**config.mk**
```make
export PLATFORM = ihp-sg13g2
export DESIGN_NAME = logic_op_scheduler
export DESIGN_NICKNAME = d
export VERILOG_FILES = /design/src/rtl/logic_op_scheduler.sv
export SDC_FILE = /design/constraint.sdc
export NUM_CORES = 1
export LEC_CHECK = 0
export ABC_AREA = 1
export BUFFER_PORTS_ARGS = -buffer_cell sg13g2_buf_4
export CAP_MARGIN = 10
export CORE_ASPECT_RATIO = 1.1
export CORE_MARGIN = 20
export CORE_UTILIZATION = 53
export CTS_CLUSTER_DIAMETER = 40
export CTS_CLUSTER_SIZE = 8
export DETAILED_ROUTE_END_ITERATION = 8
export HOLD_SLACK_MARGIN = 0.12
export PLACE_DENSITY = 0.82
export SYNTH_ARGS = -nofsm -noshare
export SYNTH_HDL_FRONTEND = slang
export SYNTH_SLANG_ARGS = --single-unit
export TNS_END_PERCENT = 30
```
**constraint.sdc**
```tcl
create_clock -name CLK -period 1.9 [get_ports CLK]
set_input_delay 0.095 -clock CLK [delete_from_list [all_inputs] [get_ports CLK]]
set_output_delay 0.095 -clock CLK [all_outputs]
set_load 0.005 [all_outputs]
```
**src/rtl/logic_op_scheduler.sv**
```systemverilog
// logic_op_scheduler: round-robin sharing of one 32-bit AND/OR/NOR/INV unit between two requesters
module logic_op_scheduler #(
  parameter int DATA_W = 32,
  parameter int COUNT_W = 16
) (
  input  logic               CLK,
  input  logic               RST,
  input  logic               REQ0_VALID,
  output logic               REQ0_READY,
  input  logic [1:0]         REQ0_OP,
  input  logic [DATA_W-1:0]  REQ0_A,
  input  logic [DATA_W-1:0]  REQ0_B,
  input  logic               REQ1_VALID,
  output logic               REQ1_READY,
  input  logic [1:0]         REQ1_OP,
  input  logic [DATA_W-1:0]  REQ1_A,
  input  logic [DATA_W-1:0]  REQ1_B,
  output logic               RES_VALID,
  input  logic               RES_READY,
  output logic               RES_ID,
  output logic [DATA_W-1:0]  RES_DATA,
  output logic               RES_ZERO,
  output logic [COUNT_W-1:0] OP_COUNT
);
  typedef enum logic [1:0] {IDLE, EXEC, DONE} state_t;
  state_t state, state_nx;
  logic ptr, id_q, acc0, acc1;
  logic [1:0] op_q;
  logic [DATA_W-1:0] a_q, b_q, result;
  always_ff @(posedge CLK) state <= RST ? IDLE : state_nx;
  always_comb begin
    state_nx = state == IDLE ? ((acc0 | acc1) ? EXEC : IDLE) :
               state == EXEC ? DONE :
               RES_READY ? IDLE : DONE;
  end
  always_comb begin
    REQ0_READY = (state == IDLE) & ~RST & REQ0_VALID & (~REQ1_VALID | ~ptr);
    REQ1_READY = (state == IDLE) & ~RST & REQ1_VALID & (~REQ0_VALID | ptr);
    acc0 = REQ0_VALID & REQ0_READY;
    acc1 = REQ1_VALID & REQ1_READY;
    result = op_q == 2'b00 ? a_q & b_q :
             op_q == 2'b01 ? a_q | b_q :
             op_q == 2'b10 ? ~(a_q | b_q) : ~a_q;
  end
  always_ff @(posedge CLK) begin
    if (RST) begin
      ptr <= 1'b0;
      id_q <= 1'b0;
      op_q <= 2'b00;
      a_q <= '0;
      b_q <= '0;
      RES_VALID <= 1'b0;
      RES_DATA <= '0;
      RES_ID <= 1'b0;
      RES_ZERO <= 1'b0;
      OP_COUNT <= '0;
    end else begin
      if (acc0 | acc1) begin
        op_q <= acc1 ? REQ1_OP : REQ0_OP;
        a_q <= acc1 ? REQ1_A : REQ0_A;
        b_q <= acc1 ? REQ1_B : REQ0_B;
        id_q <= acc1;
        ptr <= ~acc1;
      end
      if (state == EXEC) begin
        RES_DATA <= result;
        RES_ZERO <= result == '0;
        RES_ID <= id_q;
        RES_VALID <= 1'b1;
      end
      if (RES_VALID & RES_READY) begin
        RES_VALID <= 1'b0;
        OP_COUNT <= OP_COUNT + 1'b1;
      end
    end
  end
endmodule

```
# Word level (Yosys, flattened, before mapping)
# Cells that the tools add are included.
# Widths: inputs -> output; s select.
word_totals:
  register_bits: 121
  inputBits: 137
  out_inout_bits: 53
  elab_cells: 49
classes:
  eq_ne: 3
  mux: 10
  n_addsub: 1
  n_reduce_logical: 4
  n_bitwise: 20
op_table:
  columns: ["operator", "n"]
  rows:
  - ["$mux 32", 5]
  - ["$not 32->32", 2]
  - ["$and 32x32->32", 1]
  - ["$logic_not 32->1", 1]
  - ["$or 32x32->32", 1]
  - ["$add 16x1->16 const B", 1]
  - ["$and 1x1->1", 8]
  - ["$mux 2", 4]
  - ["$not 1->1", 5]
  - ["$eq 2x1->1 const B", 2]
  - ["$logic_not 2->1", 2]
  - ["$or 1x1->1", 3]
  - ["$eq 2x2->1 const B", 1]
  - ["$reduce_or 2->1", 1]
  - ["$mux 1", 1]

# Depth between registers and ports, before layout
# Gate-level depths: netlist of the first run.
depth:
  depth_word: 8
  ltp_mapped: 11
  ltp_nobuf: 10

# Worst setup path after synthesis of the first run
# No wires, ideal clock.
synth_path:
  path_type: "flip-flop to flip-flop"
  start: "register OP_COUNT[0]"
  end: "register OP_COUNT[15]"
  t_arrival_ns: 1.228
  path_buffers: 0
  synth_period_minus_slack_ns: 1.347
  path_slack_ns: 0.553
  path_stages_with_launch: 10
  required_time_ns: 1.781
  setup_ns: 0.119
  cell_sequence: "dfrbpq_1 -> nand2_2 -> nor2_2 -> nand4_1 -> nor3_2 -> nand4_1 -> nor3_2 -> nand3_1 -> nand2b_2 -> nor2b_2"
synth_between:
  elab_chain_len: 1
synth_rtl:
  columns: ["item", "line", "source"]
  rows:
  - ["start: declaration", "23", "output logic [COUNT_W-1:0] OP_COUNT"]
  - ["start signal: assignment", "73", "OP_COUNT <= OP_COUNT + 1'b1;"]
  - ["$add 16x1->16", "73", null]
# No other way between the ends.
# A chain may end at the register's enable or synchronous reset.

# Final worst setup path of the first run
layout_path:
  start: "input RST"
  end: "register b_q[5]"
layout_between:
  elab_chain_len: 6
  word_cells_on_any_way: 10
  classes_between: "mux (1); bitwise (9)"
layout_rtl:
  columns: ["item", "line", "source"]
  rows:
  - ["start: declaration", "7", "input logic RST,"]
  - ["$not 1->1", "37, 38", null]
  - ["$and 1x1->1", "37, 38", null]
  - ["$and 1x1->1, on equally long branches (2 in series)", "38, 37", null]
  - ["$and 1x1->1, on equally long branches", "40, 39", null]
  - ["$mux 32 / $or 1x1->1 (equally long branches)", "61, 58", null]
  - ["end signal: assignment", "61", "b_q <= acc1 ? REQ1_B : REQ0_B;"]
  - ["end: declaration", "29", "logic [DATA_W-1:0] a_q, b_q, result;"]
# Several ways; a longest one is shown, not always the timed one.

==> impl_results.md, run 1 <==
* Status: finished with violations
* Failing checks: max-fanout violations
* Num CTS Buffers at 49
* Filler cell count in the final layout at 403
* Number of I/O pins at 190
* Final hold violations at 0
* Max incr delay on CP at 0.45 ns
* Slowest stage cell, crit path: dlygate4sd3_1
* Post-Synthesis Cells at 737
* Via density at 7.04
* Final nets at 1397
* Net Sw Power at 1.92 mW
* Root buffer cell: buf_8
* Worst setup margin at 0.00615 ns
* Relative slew slack at 89.7%
* Post-Syn Area per Cell at 15.1 um^2
* Die Height at 192 um
* DIE AREA at 34200 um^2
* Critical path class: in -> reg
* R2R cell count at 11
* Synthesized flop and latch total at 121
* Leading area contributor after synthesis: dfrbpq_1
* Tap Count at 0
* Synth top area share at 53.2%
* GRT Overall Usage at 17.3%
* Combinational share of power at 14.6%
* Flop pwr share at 43.9%
* Wirelength, routed at 47700 um
* Crit Path Max Fanout at 8
* Worst Path Arrival at 2.12 ns
* Buf/Inv on CP at 8
* Net switching fraction of the power at 21.9%
* Largest delay share family, worst path: buffers and inverters
* Max Slew Vio Count at 0
* CORE AREA at 20300 um^2
* Share of cells above drive strength 1 at 21.2%
* Pin count of the biggest net entering global routing at 17
* Final setup violation count at 0
* Worst vdd ir at 8.27 mV
* Hold Path Class: in -> reg
* Initial Util at 54.9%
* Initial antenna violation count at 0
* First-pass GRT wire length at 65000 um
* Synthesized area at 11100 um^2
* CTS max path bufs at 3
* Clock period minus worst slack at 1.89 ns
* FMAX at 528 MHz
* Number of global-route vias before repair at 8183
* Levels on crit path at 12
* Via count at 8909
* DRC viols at 0
* Placement Cell Area at 15000 um^2
* Average routed wire per standard cell at 37.7 um
* Pins over their fanout limit at 1
* Max Cap Viol at 0
* Hpwl dp at 22600 um
* Total chip power at 8.76 mW
* Synth area leaders: dfrbpq_1, a21oi_1, a22oi_1, nand2_1, buf_1
* Final GP Congestion at 0.590
* RSZ-0062 raised after global routing: yes
* Pre-CTS setup slack at 0.326 ns
* Rows at 39
* CP Launch Type: input port
* Diodes inserted at 0
* Skew final at 0.0136 ns
* Area grow syn2layout at 68.5%
* WL Metal2 at 20900 um
* Critical-path cell list: dlygate4sd3_1 > buf_4 > inv_1 > nand3b_1 > buf_1 > nor2_2 > buf_8 > buf_2 > buf_2 > a22oi_1 > dlygate4sd3_1 > a21oi_1
* Detail Route Antenna Nets at 0
* Gr ovfl total at 0
* Pwr Density at 466 nW/um^2
* Clock latency on the worst-skew pair at 0.37 ns
* Final Cell Area at 18800 um^2
* Most frequent cell after synthesis: a21oi_1
* First-pass iteration count of the detailed router at 5
* Seq/Total Area, Yosys at 53.2%
* CP Data Required Time at 2.12 ns
* Clock share of power at 41.5%
* Metal3 WL at 17200 um
* Worst-path clk slew at 0.03 ns
* Crit share post-route at 99.7%
* Critical path capture point type: register
* Worst-Margin Slew at 0.259 ns
* Prevailing post-synth register cell: dfrbpq_1
* # H-tree levels at 5
* Port buffer count at 189
* Synth cell types at 24
* Initial DRC Count at 1214
* Worst Hold Path Cells at 3
* Synth warnings at 1
* Lkg Pwr at 336 nW
* CTS tree: done
* Synth cell count leaders: a21oi_1, dfrbpq_1, nand2_1
* DR WL Metal4 at 9350 um
* Clock sinks at 121
* Int Pwr at 6.84 mW
* Die X at 178 um
## kinds of logic (layout without fill, tap and decap cells)
| family | count (synthesis) | in the layout | synth area share (%) |
|---|---|---|---|
| AO/OA/AOI/OAI | 298 | 298 | 25.8 |
| buffers and inverters | 129 | 537 | 7.28 |
| flip-flops | 121 | 121 | 53.2 |
| other | 1 | 121 | 0.0651 |
| AND/OR/NAND/NOR | 188 | 188 | 13.7 |
## per-layer routing
| metal | track usage [%] | share of wire [%] |
|---|---|---|
| Metal4 | 4.49 | 20 |
| Metal2 | 45.7 | 44 |
| Metal3 | 22.4 | 36 |
| Metal5 | 0 | 0.40 |
## cell type report
class | count | area (um^2) | area share [%]
Clock buffer | 49 | 1500 | 8.01
Clock inverter | 7 | 38.1 | 0.203
Timing Repair Buffer | 409 | 5630 | 30.0
Multi-Input combinational cell | 486 | 4410 | 23.5
Inverter | 72 | 392 | 2.09
Tie cell | 121 | 878 | 4.68
Sequential cell | 121 | 5930 | 31.6
## placed cells by master (no fill, tap or decap), types with 2 or more instances in the layout
cell type      count
a21oi_1          164
a22oi_1           91
buf_1             67
buf_16            16
buf_2             15
buf_4            190
buf_8             35
dfrbpq_1         121
dlygate4sd3_1    135
inv_1             79
nand2_1          103
nand2_2            3
nand2b_1           9
nand3_1            5
nand4_1            9
nor2_1            28
nor2_2             4
nor2b_1            4
nor2b_2            2
nor3_1            16
nor3_2             2
o21ai_1           41
tiehi            121
## registers in the layout, summed over array words and instances, names as in the netlist, 2 cells and up
signal and count:
RES_DATA 32, op_q 2, OP_COUNT 16, state 2
b_q 32, a_q 32
## tightest hold or removal path, cell delays in order
cell	delay (ns)
dlygate4sd3_1	0.35
buf_4	0.12
nor3_1	0.05
## power groups by stage
stage / clock network (mW) / registers, mW / logic, mW
6_report: 3.64 / 3.85 / 1.28
2_1_floorplan: 0 / 3.80 / 0.452
5_1_grt: 3.75 / 3.85 / 1.35
3_5_place_dp: 0 / 3.84 / 0.873
3_3_place_gp: 0 / 3.84 / 0.850
4_1_cts: 3.50 / 3.82 / 1.10
## what timing repair did
| item | in CTS | in global routing |
|---|---|---|
| endpoints found under the setup margin | 0 | 52 |
| hold endpoints to repair | 82 | 0 |
| hold buffers | 135 | 0 |
| gates resized for setup | 0 | 12 |
| setup buffers | 0 | 5 |
## path summary, 6_finish.rpt
kind	end	start	slack [ns]
setup / recovery	b_q[5]$_SDFFE_PP0P_	RST	0.006
hold / removal	OP_COUNT[10]$_SDFFE_PP0P_	RST	0.27
setup reg to reg	RES_ZERO$_SDFFE_PP0P_	op_q[0]$_SDFFE_PP0P_	0.07
hold reg to reg	RES_ID$_SDFFE_PP0P_	id_q$_SDFFE_PP0P_	0.31
## through the flow
stage | utilization, % | hold WS, ns | cells | TNS [ns]
finish | 92.5 | 0.270 | 1265 | 0
global route | 92.5 | 0.227 | 1265 | -0.145
CTS | 92.1 | 0.225 | 1260 | 0
detailed placement | 73.6 | 0.254 | 1069 | 0
global placement | 73.6 | 0.253 | 1069 | 0
floorplan | - | 0.235 | 857 | 0
(Power assumes the default switching activity.)
==> inputs of run 2 (changes only) <==
SETUP_SLACK_MARGIN = 0.5   (was not set)
==> impl_results.md, run 2 (synthesis gave the netlist of run 1 again) <==
* Status: finished with violations
* Failing checks: max-fanout violations
* Worst-path clk slew at 0.03 ns
* Clock period minus worst slack at 1.69 ns
* Via density at 7.35
* DRC viols at 0
* CTS max path bufs at 3
* Pin count of the biggest net entering global routing at 17
* Initial DRC Count at 1429
* Number of global-route vias before repair at 8289
* Hold Path Class: in -> reg
* Via count at 9497
* Gr ovfl total at 0
* CP Data Required Time at 2.13 ns
* Worst setup startpoint: op_q[0]$_SDFFE_PP0P_
* Area grow syn2layout at 72.1%
* Final hold violations at 0
* Worst Path Arrival at 1.93 ns
* Clock latency on the worst-skew pair at 0.38 ns
* Detail Route Antenna Nets at 0
* Skew final at 0.0169 ns
* Rows at 39
* Filler cell count in the final layout at 335
* Hpwl dp at 22600 um
* Initial Util at 54.9%
* CORE AREA at 20300 um^2
* Final GP Congestion at 0.590
* Num CTS Buffers at 49
* Reg-to-Reg Start: op_q[0]$_SDFFE_PP0P_
* Worst vdd ir at 10.1 mV
* Leading cell type in the layout, fill and taps excluded: buf_4
* First-pass iteration count of the detailed router at 5
* Critical path capture point type: register
* RSZ-0062 raised after global routing: yes
* Reg2Reg Setup Slack at 0.21 ns
* Commonest non-fill, non-tap cells in the layout: buf_4, a21oi_1, dlygate4sd3_1
* Initial antenna violation count at 0
* CP Launch Type: register
* Average routed wire per standard cell at 41.9 um
* Max Cap Viol at 0
* Number of I/O pins at 190
* Relative slew slack at 87.4%
* First-pass GRT wire length at 66400 um
* Crit share post-route at 89.1%
* FMAX at 591 MHz
* Final setup violation count at 0
* Lkg Pwr at 328 nW
* Root buffer cell: buf_8
* Final nets at 1424
* Critical path class: reg -> reg
* GRT Overall Usage at 17.7%
* Total chip power at 8.91 mW
* Tap Count at 0
* Util after Layout at 94.5%
* Crit Path Max Fanout at 8
* DIE AREA at 34200 um^2
* Die Height at 192 um
* Diodes inserted at 0
* Share of cells above drive strength 1 at 23.9%
* Clock sinks at 121
* Max Slew Vio Count at 0
* Worst-Margin Slew at 0.316 ns
* # H-tree levels at 5
* CTS tree: done
* Die X at 178 um
* Pwr Density at 464 nW/um^2
* Setup TNS at 0 ns
* Port buffer count at 189
* Top flop regs: RES_DATA: 32 flops, a_q: 32 flops, b_q: 32 flops
* Pins over their fanout limit at 1
* Wirelength, routed at 54200 um
* Hold Path Origin: REQ0_VALID
run 2: changes by cell type in the layout (fill, tap and decap cells not counted), moves of 4 or more:
cell	previous run	this run
dfrbpq_2	0	5
buf_2	15	24
buf_1	67	73
dfrbpq_1	121	116
inv_1	79	75
buf_4	190	199
run 2: worst paths after layout:
path                            to  depth (start not counted)
max reg2reg  RES_ZERO$_SDFFE_PP0P_                         11
min reg2reg    RES_ID$_SDFFE_PP0P_                          2
min               ptr$_SDFFE_PP0P_                          6
max          RES_ZERO$_SDFFE_PP0P_                         11
run 2: metal layers:
| layer | global-route usage (%) | up-vias | wire [um] |
|---|---|---|---|
| Metal5 | 0.0520 | - | 447 |
| Metal4 | 4.98 | 110 | 12000 |
| Metal3 | 22.7 | 1328 | 19200 |
| Metal2 | 46.5 | 4406 | 22600 |
| Metal1 | - | 3653 | - |
run 2: where the power goes:
part	switching, mW	internal, mW	total, mW
Sequential	0.140	3.72	3.86
Combinational	0.738	0.615	1.35
Clock	1.19	2.51	3.70
Total	2.07	6.84	8.91
run 2: layout make-up:
| type | count | area [um^2] | area share, % |
|---|---|---|---|
| repair buffers | 436 | 5940 | 31.0 |
| flip-flops and latches | 121 | 5940 | 30.9 |
| multi-input cells | 486 | 4480 | 23.3 |
| clock buffers | 49 | 1500 | 7.84 |
| tie cells | 121 | 878 | 4.58 |
| inverters | 72 | 406 | 2.12 |
| clock inverters | 7 | 38.1 | 0.199 |
run 2: worst max-delay path, stage by stage, from the launching register on:
cell and delay (ns):
dfrbpq_2 0.22, inv_4 0.07, buf_8 0.10, buf_1 0.13, a21oi_1 0.13, inv_1 0.06
a22oi_1 0.10, inv_1 0.09, nand4_1 0.20, nor3_2 0.16, nand2_1 0.14, a21oi_1 0.14
run 2: what timing repair did:
| action | in CTS | in global routing |
|---|---|---|
| gates resized for setup | 19 | 49 |
| gates cloned | 0 | 0 |
| pin swaps | 11 | 20 |
| hold buffers | 137 | 0 |
| setup buffers | 14 | 16 |
| endpoints found under the setup margin | 47 | 75 |
| hold endpoints to repair | 81 | 0 |
run 2: through the flow:
step / hold slack (ns) / area [um^2] / std cells / setup WS, ns
final: 0.200 / 19200 / 1292 / 0.207
after global routing: 0.163 / 19200 / 1292 / 0.195
after CTS: 0.154 / 18900 / 1276 / 0.493
after detailed placement: 0.254 / 15000 / 1069 / 0.326
after global placement: 0.253 / 15000 / 1069 / 0.350
after floorplan: 0.235 / 12000 / 857 / 0.553
==> inputs of run 3 (changes only) <==
CORE_ASPECT_RATIO = not set   (was 1.1)
==> impl_results.md, run 3 (synthesis gave the netlist of run 1 again) <==
* Status: finished with violations
* Failing checks: max-fanout violations
* Net Sw Power at 2.03 mW
* CP Launch Type: register
* Final setup violation count at 0
* Worst vdd ir at 10.8 mV
* Hpwl dp at 22600 um
* Clock latency on the worst-skew pair at 0.37 ns
* Pin count of the biggest net entering global routing at 17
* Worst-path clk slew at 0.03 ns
* Net switching fraction of the power at 22.9%
* Final GP Congestion at 0.575
* Lkg Pwr at 318 nW
* Critical path capture point type: register
* Detail Route Antenna Nets at 0
* FMAX at 607 MHz
* Final nets at 1424
* Crit share post-route at 86.7%
* Number of global-route vias before repair at 8200
* Share of cells above drive strength 1 at 23.4%
* CORE AREA at 20200 um^2
* Tap Count at 0
* Pins over their fanout limit at 1
* Initial antenna violation count at 0
* Gr busiest metal: Metal2
* DIE AREA at 34200 um^2
* Port buffer count at 189
* Wirelength, routed at 53100 um
* Top flop regs: RES_DATA: 32 flops, a_q: 32 flops, b_q: 32 flops
* Initial Util at 55.2%
* CTS tree: done
* Final hold violations at 0
* Diodes inserted at 0
* Via density at 7.28
* GRT Metal2 Usage at 46.9%
* CTS max path bufs at 3
* Number of I/O pins at 190
* GR Util Metal4 at 4.20%
* Worst-Margin Slew at 0.268 ns
* Clock period minus worst slack at 1.65 ns
* First-pass iteration count of the detailed router at 5
* Max Cap Viol at 0
* Area grow syn2layout at 72.5%
* Worst setup margin at 0.253 ns
* Initial DRC Count at 1516
* Skew final at 0.0175 ns
* Crit Path Max Fanout at 7
* Average routed wire per standard cell at 41.1 um
* Gr ovfl total at 0
* Via count at 9401
* Num CTS Buffers at 49
* Max Slew Vio Count at 0
* Die X at 185 um
* Die Height at 185 um
* CP Data Required Time at 2.12 ns
* Leading cell type in the layout, fill and taps excluded: buf_4
* Pwr Density at 462 nW/um^2
* Worst Path Arrival at 1.86 ns
* Clock sinks at 121
* # H-tree levels at 5
* Clock share of power at 41.2%
* Pre-CTS setup slack at 0.335 ns
* Flop pwr share at 43.4%
* First-pass GRT wire length at 65300 um
* Setup TNS at 0 ns
* DRC viols at 0
* Relative slew slack at 89.3%
* Int Pwr at 6.85 mW
* Commonest non-fill, non-tap cells in the layout: buf_4, a21oi_1, dlygate4sd3_1
* Root buffer cell: buf_8
* Critical path class: reg -> reg
* Combinational share of power at 15.4%
* Hold Path Class: in -> reg
* RSZ-0062 raised after global routing: yes
* Rows at 37
* GRT Overall Usage at 17.3%
* Metal3 Usage GRT at 21.5%
-- run 3: changes by cell type in the layout (fill, tap and decap cells not counted) --
| cell | before | now |
|---|---|---|
| buf_4 | 199 | 194 |
| buf_8 | 36 | 41 |
| buf_2 | 24 | 21 |
| nand2_1 | 100 | 103 |
| nand2_2 | 6 | 3 |
| buf_1 | 73 | 75 |
| dlygate4sd3_1 | 137 | 138 |
| inv_4 | 2 | 1 |
| inv_8 | 0 | 1 |
| nor3_1 | 13 | 14 |
| nor3_2 | 5 | 4 |
-- run 3: area by class of cell --
cell class | count | area [um^2]
clock buffers | 49 | 1500
clock inverters | 7 | 38.1
fillers | 337 | 983
inverters | 72 | 414
multi-input cells | 486 | 4460
flip-flops and latches | 121 | 5940
tie cells | 121 | 878
repair buffers | 436 | 5990
-- run 3: critical path, cell delays in order (launching register included) --
cell and delay [ns]:
dfrbpq_2 0.24, buf_8 0.11, buf_1 0.19, a21oi_1 0.10
a22oi_1 0.20, nand4_1 0.29, nor3_2 0.17, nand2_1 0.10
a21oi_1 0.10
-- run 3: power by group through the flow --
| stage | Combinational, mW | Sequential, mW | Clock, mW |
|---|---|---|---|
| finish | 1.37 | 3.85 | 3.66 |
| global route | 1.42 | 3.85 | 3.73 |
| CTS | 1.09 | 3.81 | 3.50 |
| detailed placement | 0.884 | 3.83 | 0 |
| global placement | 0.860 | 3.83 | 0 |
| floorplan | 0.452 | 3.80 | 0 |
-- run 3: final timing paths --
check                            from                        end  slack [ns]  cells after the start
max              op_q[1]$_SDFFE_PP0P_      RES_ZERO$_SDFFE_PP0P_        0.25                      8
min                               RST  RES_DATA[31]$_SDFFE_PP0P_        0.20                      5
max reg2reg      op_q[1]$_SDFFE_PP0P_      RES_ZERO$_SDFFE_PP0P_        0.25                      8
min reg2reg  OP_COUNT[0]$_SDFFE_PP0P_   OP_COUNT[0]$_SDFFE_PP0P_        0.32                      1
-- run 3: per-layer routing --
metal	part of all wire [%]	vias up	wire length, um
Metal4	22	77	11700
Metal3	35	1272	18500
Metal5	0.70	-	372
Metal1	-	3664	-
Metal2	42	4388	22500
-- run 3: what timing repair did --
item                                    in CTS  in global routing
hold buffers                               138                  0
gates resized for setup                     23                 46
setup buffers                                9                 20
endpoints found under the hold margin       79                  0
endpoints found under the setup margin      19                 87
pin swaps                                   12                 20
-- run 3: through the flow --
step	area [um^2]	hold slack [ns]	util (%)	power (mW)	std cells
after global placement	14900	0.248	73.9	4.69	1069
after detailed placement	14900	0.252	73.9	4.71	1069
after floorplan	12000	0.235	-	4.26	857
after CTS	18900	0.147	93.5	8.41	1272
after global routing	19200	0.172	95.1	9.00	1292
final	19200	0.197	95.1	8.88	1292
